<file path="config.mk">
export PLATFORM = asap7
export DESIGN_NAME = syn_hazard_resolver
export DESIGN_NICKNAME = d
export VERILOG_FILES = /design/src/rtl/syn_hazard_pkg.sv /design/src/rtl/syn_hazard_resolver_fwd_sel.sv /design/src/rtl/syn_hazard_resolver.sv
export SDC_FILE = /design/constraint.sdc
export NUM_CORES = 1
export LEC_CHECK = 0
export BUFFER_PORTS_ARGS = -buffer_cell BUFx2_ASAP7_75t_R
export CAP_MARGIN = 20
export CORE_AREA = 1.5 1.5 5.6 5.8
export CORNER = TC
export CTS_BUF_LIST = BUFx16f_ASAP7_75t_R
export CTS_CLUSTER_DIAMETER = 40
export CTS_CLUSTER_SIZE = 10
export DETAILED_ROUTE_END_ITERATION = 10
export DIE_AREA = 0 0 7.1 7.3
export PLACE_DENSITY = 0.81
export SLEW_MARGIN = 20
export SYNTH_ARGS = -nofsm -noshare
export SYNTH_HDL_FRONTEND = slang
export SYNTH_SLANG_ARGS = --single-unit
</file>
<file path="constraint.sdc">
# times in ps, capacitances in fF
create_clock -name clk -period 220 [get_ports clk]
set_clock_uncertainty 15 [all_clocks]
set_input_delay 33 -clock clk [delete_from_list [all_inputs] [get_ports clk]]
set_output_delay 33 -clock clk [all_outputs]
set_load 0.5 [all_outputs]
</file>
<file path="src/rtl/syn_hazard_pkg.sv">
// Shared constants and types for the load-use hazard resolver.
// Forwarding-select encodings and the stall FSM state type.
package syn_hazard_pkg;

    localparam logic [1:0] FWD_REG = 2'd0;
    localparam logic [1:0] FWD_EX  = 2'd1;
    localparam logic [1:0] FWD_DM  = 2'd2;

    typedef enum logic {
        RUN    = 1'b0,
        BUBBLE = 1'b1
    } state_t;

endpackage

</file>
<file path="src/rtl/syn_hazard_resolver_fwd_sel.sv">
// Per-operand forwarding select: EX result beats DM result; a load still
// in EX cannot forward (its data is not ready yet).
module syn_fwd_sel
    import syn_hazard_pkg::*;
(
    input  logic       uses,
    input  logic       ex_col,
    input  logic       dm_col,
    input  logic       ex_is_load,
    output logic [1:0] sel
);

    // Priority select: EX (non-load) first, then DM, else regfile.
    always_comb begin
        sel = FWD_REG;
        if (uses) begin
            if (ex_col && !ex_is_load) begin
                sel = FWD_EX;
            end else if (dm_col) begin
                sel = FWD_DM;
            end
        end
    end

endmodule

</file>
<file path="src/rtl/syn_hazard_resolver.sv">
// Load-use hazard resolver for the five-stage pipeline (ID stage).
// Converts detector collision flags into forwarding selects and a one-cycle
// load-use stall; keeps a load history in step with the detector.
// Optional macro SYN_STALL_STATS_EN enables a saturating stall counter.
module syn_hazard_resolver
    import syn_hazard_pkg::*;
#(
    parameter int unsigned CNT_W = 32
) (
    input  logic             clk,
    input  logic             rst_n,
    input  logic             en,
    input  logic             id_is_load,
    input  logic             id_uses_a,
    input  logic             id_uses_b,
    input  logic             ex_collision_a,
    input  logic             dm_collision_a,
    input  logic             ex_collision_b,
    input  logic             dm_collision_b,
    output logic [1:0]       fwd_sel_a,
    output logic [1:0]       fwd_sel_b,
    output logic             stalled,
    output logic [CNT_W-1:0] stall_count
);

    state_t state;
    state_t state_next;
    logic   ex_is_load;
    logic   dm_is_load;
    logic   hazard;

    assign hazard = ex_is_load && ((ex_collision_a && id_uses_a) ||
                                   (ex_collision_b && id_uses_b));

    // Next-state and stall decode; a stall is only raised from RUN.
    always_comb begin
        state_next = state;
        stalled    = 1'b0;
        case (state)
            RUN: begin
                stalled = en && hazard;
                if (stalled) begin
                    state_next = BUBBLE;
                end
            end
            BUBBLE: begin
                if (en) begin
                    state_next = RUN;
                end
            end
            default: state_next = RUN;
        endcase
    end

    // State and load history; a stall squashes the ID slot into a bubble.
    always_ff @(posedge clk or negedge rst_n) begin
        if (!rst_n) begin
            state      <= RUN;
            ex_is_load <= 1'b0;
            dm_is_load <= 1'b0;
        end else if (en) begin
            state      <= state_next;
            ex_is_load <= stalled ? 1'b0 : id_is_load;
            dm_is_load <= ex_is_load;
        end
    end

`ifdef SYN_STALL_STATS_EN
    logic [CNT_W-1:0] cnt;

    // Saturating count of stall cycles (stalled already implies en).
    always_ff @(posedge clk or negedge rst_n) begin
        if (!rst_n) begin
            cnt <= '0;
        end else if (stalled && (cnt != '1)) begin
            cnt <= cnt + 1'b1;
        end
    end

    assign stall_count = cnt;
`else
    assign stall_count = '0;
`endif

    syn_fwd_sel u_fwd_a (
        .uses       (id_uses_a),
        .ex_col     (ex_collision_a),
        .dm_col     (dm_collision_a),
        .ex_is_load (ex_is_load),
        .sel        (fwd_sel_a)
    );

    syn_fwd_sel u_fwd_b (
        .uses       (id_uses_b),
        .ex_col     (ex_collision_b),
        .dm_col     (dm_collision_b),
        .ex_is_load (ex_is_load),
        .sel        (fwd_sel_b)
    );

endmodule

</file>
# == After elaboration in Yosys (flattened, before gate mapping) ==
# Index checks and enable logic that the tools add are counted.
# word_totals
regBits,2
input_bits,10
out_inout_bits,37
elab_cells,21
# op_classes
mux,10
n_bitwise,1
n_reduce_logical,8
# op_table
cell,n
2-bit 2-to-1 mux,6
1-bit logical AND,6
1-bit 2-to-1 mux,3
1-bit case mux with 2 select lines,1
1-bit zero test,1
1-bit logical OR,1
1-bit inverter,1

# == Depth between registers and ports, before layout ==
# Gate-level depths: netlist of the first run.
# logic_depth
ltp_word,6
ltp_mapped,3
depth_no_buf,3

# == Hierarchy ==
# From an unflattened synthesis of the first run, not the netlist that was laid out.
# unflattened
cells_unflattened,53
hier_area_um2,4.564
# by_module_without_submodules
mod,n_inst,cells_each,area_each_um2,seq_area_each_um2
syn_hazard_resolver,1,45,3.951,0.758
syn_fwd_sel,2,4,0.306,0.000

# == Worst setup path after synthesis of the first run ==
# OpenSTA, ideal clock, no wires.
# synth_path
path_kind,register -> output
start,register ex_is_load
end,output stalled
arrival_ps,141.2
required_time_ps,172.0
slack_ps,30.8
path_stages_with_launch,4
n_path_buf,0
path_cell_list,DFFASRHQNx1 -> INVx1 -> AND3x2 -> AND2x2
# synth_via
elab_chain_cells,3
# synth_rtl
item,line_no,rtl
from (decl),syn_hazard_resolver.sv:28,logic ex_is_load;
from (signal assigned),syn_hazard_resolver.sv:63,ex_is_load <= stalled ? 1'b0 : id_is_load;
1-bit logical AND,syn_hazard_resolver.sv:32,assign hazard = ex_is_load && ((ex_collision_a && id_uses_a) ||
1-bit logical AND,syn_hazard_resolver.sv:41,stalled = en && hazard;
1-bit 2-to-1 mux,syn_hazard_resolver.sv:39,case (state)
to (decl),syn_hazard_resolver.sv:22,"output logic stalled,"
# Every way passes these cells.

# == Worst setup path in the final report of the first run ==
# Ends and elaborated chain as after synthesis.

==> results.sh, run 1 <==
export IMPL_synth_area_per_cell_um2=0.0895
export IMPL_cp_max_fo=2
export IMPL_grt_max_degree=6
export IMPL_grt_remaining_overflow=0
export IMPL_number_of_global_route_vias_before_repair=383
export IMPL_numCtsBuffers=3
export IMPL_clock_sinks=2
export IMPL_vdd_ir_drop_worst_v=0.00422
export IMPL_final_area_um2=6.85
export IMPL_io_buffers=14
export IMPL_insertedDiodeCount=0
export IMPL_tritoncts="built"
export IMPL_first_pass_iters=1
export IMPL_r2r_start="ex_is_load"
export IMPL_initial_core_util_pct=27.3
export IMPL_setup_viol_count_final=1
export IMPL_postLayoutSetupSlackWorst_ps=-3.63
export IMPL_post_place_ws_ps=22.9
export IMPL_wl_per_cell_um=1.30
export IMPL_placeableCoreArea_um2=16.4
export IMPL_arrival_ps=176
export IMPL_num_io_pins=47
export IMPL_tightestPinTransition_ps=31.7
export IMPL_fp_row_count=15
export IMPL_critical_path_endpoint_type="primary output"
export IMPL_critical_path_buf_inv_count=2
export IMPL_run_status="finished with violations"
export IMPL_crit_path_start="ex_is_load"
export IMPL_leakage_nw=4.82
export IMPL_postPlaceCellArea_um2=5.53
export IMPL_max_cap_violations=0
export IMPL_timing_critical_path_required_ps=172
export IMPL_htree_levels=1
export IMPL_critPathTopFamily="flip-flops"
export IMPL_synth_seq_area_share_pct=16.9
export IMPL_critPathSlowestCell="DFFASRHQNx1_ASAP7_75t_R"
export IMPL_clkLatencyLatePin_ps=33
export IMPL_drive_above_1_share_pct=38.9
export IMPL_rsz0062_at_grt="true"
export IMPL_place_congestion=0.518
export IMPL_remaining_drc_errors=0
export IMPL_total_instance_count_after_detailed_placement=95
export IMPL_clock_path_buffers=2
export IMPL_ys_ff_latch=2
export IMPL_slew_violations=0
export IMPL_avgViaCountPerCell=3.70
export IMPL_ant_nets=0
export IMPL_die_x_um=7.10
export IMPL_finalWorstPathRequiredPeriod_ps=224
export IMPL_post_synth_instance_area_um2=4.48
export IMPL_syn2layout_area_growth_pct=53.1
export IMPL_timing_fmax_mhz=4470
export IMPL_yosysWarnings=1
export IMPL_finalHoldViolCount=0
export IMPL_hold_path_class="input pin to flop"
export IMPL_finish_cell_count_without_fillers=102
export IMPL_n_fill_cell=105
export IMPL_clk_transition_reported_paths_ps=6
export IMPL_critical_path_max_stage_delay_ps=57
export IMPL_power_uw=135
export IMPL_fp_dieArea_um2=51.8
export IMPL_timing_hold_worst_start="en"
export IMPL_timing_slew_headroom_pct=90.1
export IMPL_synthCells=50
export IMPL_master_cell_of_the_clock_root_buffer="BUFx16f_ASAP7_75t_R"
export IMPL_post_dp_hpwl_um=119
export IMPL_startpoint_to_endpoint_class_of_the_critical_path="flop to primary output"
export IMPL_route_final_wire_length_um=133
export IMPL_drt_iter0_drc=0
export IMPL_critPathLaunchType="flop"
export IMPL_track_usage_pct=3.17
export IMPL_p_per_area_nw_per_um2=19800
export IMPL_die_h_um=7.30
export IMPL_grt_pass1_wl_um=185
export IMPL_crit_chain="INVx1, AND3x2, AND2x2, BUFx3"
export IMPL_finalCritPeriodShare_pct=102
export IMPL_failing_checks="setup timing"
export IMPL_via_count=377
export IMPL_num_nets_final=84
export IMPL_synth_cell_types=14
-- cells by family (layout without fill, tap and decap cells) --
family | Yosys count | after routing | share of synthesized area (%)
AOI/OAI and AO/OA | 5 | 5 | 14.0
buffers and inverters | 35 | 25 | 55.0
other | 2 | 34 | 1.95
and+or+nand+nor | 6 | 6 | 12.1
DFF | 2 | 2 | 16.9
-- timing repair --
item	4_1_cts	5_1_grt
pin swaps	1	1
hold buffers	2	0
resized for setup	3	0
endpoints found under the hold margin	2	0
setup buffers	2	0
setup endpoints to repair	1	3
-- path summary, 6_finish.rpt --
kind                                   end  slack (ps)  cells past startpoint
min in group asynchronous            state           7                      3
worst min register to register  ex_is_load          58                      2
worst min-delay path            ex_is_load           3                      2
max in group asynchronous       ex_is_load         170                      3
worst max register to register       state          42                      4
worst max-delay path               stalled          -4                      4
-- cell usage after synthesis --
| master | number | area (um2) |
|---|---|---|
| BUFx2_ASAP7_75t_R | 32 | 2.33 |
| INVx1_ASAP7_75t_R | 3 | 0.131 |
| AND3x1_ASAP7_75t_R | 2 | 0.175 |
| DFFASRHQNx1_ASAP7_75t_R | 2 | 0.758 |
| OA211x2_ASAP7_75t_R | 2 | 0.233 |
| AND2x2_ASAP7_75t_R | 1 | 0.0875 |
| AND3x2_ASAP7_75t_R | 1 | 0.102 |
| AO21x2_ASAP7_75t_R | 1 | 0.102 |
| AO22x2_ASAP7_75t_R | 1 | 0.146 |
| NAND2x1_ASAP7_75t_R | 1 | 0.0875 |
| NOR2x1_ASAP7_75t_R | 1 | 0.0875 |
| OAI22x1_ASAP7_75t_R | 1 | 0.146 |
| TIEHIx1_ASAP7_75t_R | 1 | 0.0437 |
| TIELOx1_ASAP7_75t_R | 1 | 0.0437 |
-- layout make-up --
cell class | count | area [um2] | share of cell area (%)
sequential | 2 | 0.758 | 11.1
clock buffer | 3 | 0.962 | 14.0
inverter | 3 | 0.131 | 1.91
tap | 30 | 0.875 | 12.8
tie | 34 | 1.49 | 21.7
multi-input combinational | 11 | 1.17 | 17.0
timing repair buffer | 19 | 1.47 | 21.5
-- sequential cells by signal (all words and copies together) (netlist names) --
signal,flops
ex_is_load,1
state,1
-- placed cells by master (no fill, tap or decap) --
cell | Yosys | routed
TIELOx1_ASAP7_75t_R | 1 | 32
BUFx2_ASAP7_75t_R | 32 | 13
BUFx3_ASAP7_75t_R | 0 | 6
INVx1_ASAP7_75t_R | 3 | 3
BUFx16f_ASAP7_75t_R | 0 | 3
AND3x1_ASAP7_75t_R | 2 | 2
OA211x2_ASAP7_75t_R | 2 | 2
DFFASRHQNx1_ASAP7_75t_R | 2 | 2
TIEHIx1_ASAP7_75t_R | 1 | 2
AO22x2_ASAP7_75t_R | 1 | 1
AND3x2_ASAP7_75t_R | 1 | 1
AND2x2_ASAP7_75t_R | 1 | 1
NAND2x1_ASAP7_75t_R | 1 | 1
OAI22x1_ASAP7_75t_R | 1 | 1
NOR2x1_ASAP7_75t_R | 1 | 1
AO21x2_ASAP7_75t_R | 1 | 1
-- where the power goes --
part	internal (mW)	switching (mW)
Sequential	0.00922	0.000695
Clock	0.0936	0.0145
Combinational	0.00923	0.00809
Total	0.112	0.0233
-- metrics by stage --
stage | hold slack, ps | utilization [%] | TNS (ps)
3_3_place_gp | 10.2 | 33.7 | 0
5_1_grt | 2.84 | 41.8 | -15.0
2_1_floorplan | -3.16 | - | 0
4_1_cts | 2.54 | 41.8 | -4.06
6_report | 3.07 | 41.8 | -3.63
3_5_place_dp | 10.3 | 33.7 | 0
-- routing by layer --
metal	GRT usage [%]	routed length (um)	share of wire (%)	vias to the layer above
M1	-	-	-	135
M2	4.48	37	28	161
M3	4.35	45	34	56
M4	4.54	32	24	25
M5	2.97	18	14	0
M6	0	0	0	0
M7	0	0	0	-
-- worst register-to-register path: stages, from the launching register on --
cell and delay [ps]:
DFFASRHQNx1_ASAP7_75t_R 57, INVx1_ASAP7_75t_R 16, AND3x2_ASAP7_75t_R 32, BUFx3_ASAP7_75t_R 20, AO21x2_ASAP7_75t_R 20
Power figures use the tool's default switching activity.
==> run 2: changes to the inputs <==
Settings changed: REMOVE_ABC_BUFFERS set to 1.
Clock period 220 ps to 237 ps, I/O delays scaled along.
==> run 2 against run 1 <==
  * The run now ends clean
  * Sequential share of layout area rose by 0.071 points
  * Register-to-register slack gained 30 ps
  * Hold slack better by 2.8 ps
  * Flip-flop and latch count did not move
  * Combinational power fell by 9%
  * Clock-buffer cell count is the same
  * Sequential power shrank 7.2%
  * Routed wire length decreased by 0.75%
  * Global-route usage fell by 0.056 points
  * Utilization shrank 0.27 points
  * Final cell count stayed put
  * Critical endpoint unchanged
  * Largest power group unchanged
==> results.sh, run 2 (synthesized netlist as in run 1, its figures left out) <==
export IMPL_run_status="finished, final reports clean"
export IMPL_wl_per_cell_um=1.29
export IMPL_layout_cells_most_common="TIELOx1_ASAP7_75t_R"
export IMPL_n_fill_cell=102
export IMPL_fp_row_count=15
export IMPL_io_buffers=14
export IMPL_number_of_global_route_vias_before_repair=399
export IMPL_ant_nets=0
export IMPL_regArea_um2=0.758
export IMPL_clkLatencyLatePin_ps=33
export IMPL_finalWorstPathRequiredPeriod_ps=233
export IMPL_grt_remaining_overflow=0
export IMPL_r2r_worst_path_cells=4
export IMPL_first_pass_iters=1
export IMPL_remaining_drc_errors=0
export IMPL_routedLengthm2_um=36
export IMPL_max_cap_violations=0
export IMPL_tritoncts="built"
export IMPL_num_io_pins=47
export IMPL_detailroute_wirelength_m4_um=32
export IMPL_timing_critical_path_required_ps=186
export IMPL_setup_viol_count_final=0
export IMPL_numCtsBuffers=3
export IMPL_die_h_um=7.30
export IMPL_die_x_um=7.10
export IMPL_htree_levels=1
export IMPL_total_instance_count_after_detailed_placement=95
export IMPL_placeableCoreArea_um2=16.4
export IMPL_tightestPinTransition_ps=30.9
export IMPL_ctsResizeCount=0
export IMPL_setup_tns_ps=0
export IMPL_number_of_cells_traversed_by_the_worst_hold_path=2
export IMPL_startpoint_to_endpoint_class_of_the_critical_path="flop to primary output"
export IMPL_timing_slew_headroom_pct=90.3
export IMPL_post_dp_hpwl_um=116
export IMPL_leakage_nw=4.66
export IMPL_fp_dieArea_um2=51.8
export IMPL_route_final_wire_length_um=132
export IMPL_critical_path_endpoint_type="primary output"
export IMPL_grt_pass1_wl_um=181
export IMPL_clock_path_buffers=2
export IMPL_clk_transition_reported_paths_ps=6
export IMPL_rsz0062_at_grt="false"
export IMPL_grt_max_degree=6
export IMPL_most_common_layout_cells="32 x TIELOx1_ASAP7_75t_R, 16 x BUFx2_ASAP7_75t_R, 3 x INVx1_ASAP7_75t_R, 3 x BUFx16f_ASAP7_75t_R, 3 x BUFx3_ASAP7_75t_R"
export IMPL_clock_sinks=2
export IMPL_master_cell_of_the_clock_root_buffer="BUFx16f_ASAP7_75t_R"
export IMPL_arrival_ps=182
export IMPL_drt_iter0_drc=0
export IMPL_place_congestion=0.496
export IMPL_via_count=374
export IMPL_drive_above_1_share_pct=38.9
export IMPL_cp_max_fo=3
export IMPL_vdd_ir_drop_worst_v=0.00468
export IMPL_m3_length_um=44
export IMPL_finalCritPeriodShare_pct=98.2
export IMPL_hold_path_class="input pin to flop"
export IMPL_initial_core_util_pct=27.3
export IMPL_finalHoldViolCount=0
export IMPL_p_per_area_nw_per_um2=18400
export IMPL_num_nets_final=84
export IMPL_timing_fmax_mhz=4300
export IMPL_finish_cell_count_without_fillers=102
export IMPL_track_usage_pct=3.11
export IMPL_insertedDiodeCount=0
export IMPL_slew_violations=0
export IMPL_syn2layout_area_growth_pct=52.1
export IMPL_power_uw=125
export IMPL_multi_input_area_um2=1.17
export IMPL_critPathLaunchType="flop"
export IMPL_avgViaCountPerCell=3.67
export IMPL_top_regs="ex_is_load (1), state (1)"
==> run 2: changes by cell type in the layout (fill, tap and decap cells not counted) <==
cell / delta
BUFx2_ASAP7_75t_R: +3
BUFx3_ASAP7_75t_R: -3
==> run 2: path summary, 6_finish.rpt <==
path	to	start	slack [ps]
worst max register to register	ex_is_load	ex_is_load	72
max in group asynchronous	ex_is_load	rst_n	185
worst max-delay path	stalled	ex_is_load	4
worst min register to register	state	state	64
min in group asynchronous	state	rst_n	9
worst min-delay path	ex_is_load	en	6
==> run 2: layer usage <==
metal,part of all wire [%],vias to the layer above,track usage (%)
M7,0,-,0
M3,33,56,3.91
M6,0,0,0
M5,14,0,3.48
M4,24,23,4.62
M2,27,159,4.20
M1,-,136,-
==> run 2: area by class of cell <==
type,count,share of cell area (%)
Sequential cell,2,11.1
Timing Repair Buffer,19,21.0
Tap cell,30,12.8
Multi-Input combinational cell,11,17.1
Clock buffer,3,14.1
Tie cell,34,21.8
Inverter,3,1.93
==> run 2: per-stage QoR <==
stage | hold WS, ps | util (%) | setup slack [ps] | cell area (um2)
4_1_cts | 6.11 | 40.4 | 1.05 | 6.63
3_3_place_gp | 12.9 | 33.7 | 39.7 | 5.53
2_1_floorplan | -0.613 | - | 45.3 | 3.54
3_5_place_dp | 12.9 | 33.7 | 38.2 | 5.53
6_report | 5.85 | 41.5 | 4.37 | 6.81
5_1_grt | 6.24 | 41.5 | 0.692 | 6.81
==> run 2: what timing repair did <==
action | 4_1_cts | 5_1_grt
endpoints found under the setup margin | 0 | 1
setup buffers | 0 | 2
endpoints found under the hold margin | 2 | 0
hold buffers | 2 | 0
==> run 2: critical path, stage by stage (launching register included) <==
cell and delay (ps):
DFFASRHQNx1_ASAP7_75t_R 58, INVx1_ASAP7_75t_R 18, AND3x2_ASAP7_75t_R 33, AND2x2_ASAP7_75t_R 21
BUFx2_ASAP7_75t_R 17
==> run 2: power breakdown <==
| part | leakage [nW] | switching (mW) | internal (mW) |
|---|---|---|---|
| clock | 1.53 | 0.0134 | 0.0869 |
| combinational | 2.81 | 0.00745 | 0.00830 |
| sequential | 0.322 | 0.000646 | 0.00855 |
| total | 4.66 | 0.0215 | 0.104 |
==> run 3: changes to the inputs <==
Clock period 237 ps to 230 ps, I/O delays scaled along.
==> run 3 against run 2 <==
  * Register-to-register slack got worse by 22 ps
  * Worst setup slack got worse by 2.2 ps
  * Final cell count unchanged
  * Clock-buffer cell count unchanged
  * Total power increased by 2.7%
  * Critical path depth unchanged
  * Flip-flop and latch count unchanged
  * Critical path type unchanged
  * Largest power group unchanged
==> results.sh, run 3 (synthesized netlist as in run 1, its figures left out) <==
export IMPL_run_status="finished, final reports clean"
export IMPL_setup_tns_ps=0
export IMPL_timing_critical_path_required_ps=181
export IMPL_clk_transition_reported_paths_ps=6
export IMPL_clock_path_buffers=2
export IMPL_num_nets_final=84
export IMPL_num_io_pins=47
export IMPL_total_instance_count_after_detailed_placement=95
export IMPL_post_place_ws_ps=32.2
export IMPL_critical_path_max_stage_delay_ps=58
export IMPL_numCtsBuffers=3
export IMPL_layout_cells_most_common="TIELOx1_ASAP7_75t_R"
export IMPL_io_buffers=14
export IMPL_m3_resource_use_gr_pct=3.91
export IMPL_finalCritPeriodShare_pct=99.0
export IMPL_r2r_worst_path_cells=4
export IMPL_tightestPinTransition_ps=30.2
export IMPL_number_of_cells_traversed_by_the_worst_hold_path=2
export IMPL_top_regs="ex_is_load (1), state (1)"
export IMPL_internal_power_uw=107
export IMPL_postLayoutSetupSlackWorst_ps=2.22
export IMPL_drive_above_1_share_pct=38.9
export IMPL_fp_dieArea_um2=51.8
export IMPL_vdd_ir_drop_worst_v=0.00482
export IMPL_use_m2_pct=4.27
export IMPL_route_final_wire_length_um=131
export IMPL_track_usage_pct=3.13
export IMPL_clock_sinks=2
export IMPL_insertedDiodeCount=0
export IMPL_die_h_um=7.30
export IMPL_syn2layout_area_growth_pct=52.4
export IMPL_finalHoldViolCount=0
export IMPL_combinational_share_of_power_pct=12.7
export IMPL_critical_path_depth=4
export IMPL_power_share_switching_pct=16.8
export IMPL_power_uw=129
export IMPL_hold_path_class="input pin to flop"
export IMPL_cp_max_fo=3
export IMPL_die_x_um=7.10
export IMPL_critical_path_endpoint_type="primary output"
export IMPL_drt_iter0_drc=8
export IMPL_post_dp_hpwl_um=116
export IMPL_clkLatencyLatePin_ps=33
export IMPL_crit_chain="INVx1, AND3x2, AND2x2, BUFx3"
export IMPL_critPathSlowestCell="DFFASRHQNx1_ASAP7_75t_R"
export IMPL_wl_per_cell_um=1.28
export IMPL_finish_cell_count_without_fillers=102
export IMPL_critical_path_buf_inv_count=2
export IMPL_grt_max_degree=6
export IMPL_critPathTopFamily="flip-flops"
export IMPL_ant_nets=0
export IMPL_startpoint_to_endpoint_class_of_the_critical_path="flop to primary output"
export IMPL_grt_remaining_overflow=0
export IMPL_timing_fmax_mhz=4390
export IMPL_total_switching_power_uw=21.7
export IMPL_arrival_ps=178
export IMPL_rsz0062_at_grt="true"
export IMPL_timing_slew_headroom_pct=90.6
export IMPL_first_pass_iters=2
export IMPL_htree_levels=1
export IMPL_max_cap_violations=0
export IMPL_number_of_global_route_vias_before_repair=402
export IMPL_slew_violations=0
export IMPL_fp_row_count=15
export IMPL_tritoncts="built"
export IMPL_grt_pass1_wl_um=182
export IMPL_leakage_nw=4.72
export IMPL_grt_most_used_layer="M4"
export IMPL_grt_m4_usage_pct=4.62
export IMPL_most_common_layout_cells="32 x TIELOx1_ASAP7_75t_R, 15 x BUFx2_ASAP7_75t_R, 4 x BUFx3_ASAP7_75t_R, 3 x INVx1_ASAP7_75t_R, 3 x BUFx16f_ASAP7_75t_R"
export IMPL_master_cell_of_the_clock_root_buffer="BUFx16f_ASAP7_75t_R"
export IMPL_finalWorstPathRequiredPeriod_ps=228
export IMPL_remaining_drc_errors=0
export IMPL_seq_pwr_share_pct=7.4
export IMPL_critPathLaunchType="flop"
export IMPL_via_count=369
export IMPL_n_fill_cell=102
export IMPL_initial_core_util_pct=27.3
export IMPL_avgViaCountPerCell=3.62
export IMPL_placeableCoreArea_um2=16.4
export IMPL_place_congestion=0.496
export IMPL_p_per_area_nw_per_um2=18900
export IMPL_setup_viol_count_final=0
export IMPL_fin_worst_hold_slack_ps=4.99
export IMPL_power_clock_fraction_pct=80.0
[run 3: worst reg2reg max path, stage by stage (launching register included)]
cell and delay [ps]:
DFFASRHQNx1_ASAP7_75t_R 58, INVx1_ASAP7_75t_R 18, AND3x2_ASAP7_75t_R 32, BUFx3_ASAP7_75t_R 19, AO21x2_ASAP7_75t_R 20
[run 3: timing repair]
action                     4_1_cts  5_1_grt
setup buffers                    1        1
setup endpoints to repair        1        1
hold buffers                     2        0
hold endpoints to repair         2        0
gates resized for setup          1        0
pin swaps                        1        0
[run 3: through the flow]
step,utilization [%],cell area [um2]
5_1_grt,41.6,6.82
6_report,41.6,6.82
3_3_place_gp,33.7,5.53
2_1_floorplan,-,3.54
3_5_place_dp,33.7,5.53
4_1_cts,41.1,6.74
[run 3: path summary, 6_finish.rpt]
path,slack [ps],from,end
worst max-delay path,2,ex_is_load,stalled
worst min-delay path,5,en,ex_is_load
worst max register to register,50,ex_is_load,state
worst min register to register,64,state,state
max in group asynchronous,179,rst_n,ex_is_load
min in group asynchronous,8,rst_n,state
[run 3: cell type report]
cell class,count,area (um2),share of cell area (%)
well taps,30,0.875,12.8
tie cells,34,1.49,21.8
inverters,3,0.131,1.92
multi-input cells,11,1.17,17.1
flip-flops and latches,2,0.758,11.1
clock buffers,3,0.962,14.1
repair buffers,19,1.44,21.2
[run 3: metal layers]
layer | routed length (um) | share of wire [%] | up-vias
M7 | 0 | 0 | -
M6 | 0 | 0 | 0
M5 | 20 | 15 | 0
M4 | 31 | 24 | 24
M3 | 41 | 31 | 52
M2 | 37 | 28 | 158
M1 | - | - | 135
[run 3: power groups by stage]
stage                     combinational [mW]  sequential, mW  clock, mW
final                                 0.0163         0.00947      0.103
after global routing                  0.0177         0.00954      0.105
after CTS                             0.0149         0.00950      0.104
after detailed placement              0.0136         0.00957          0
after global placement                0.0134         0.00955          0
after floorplan                      0.00668         0.00985          0
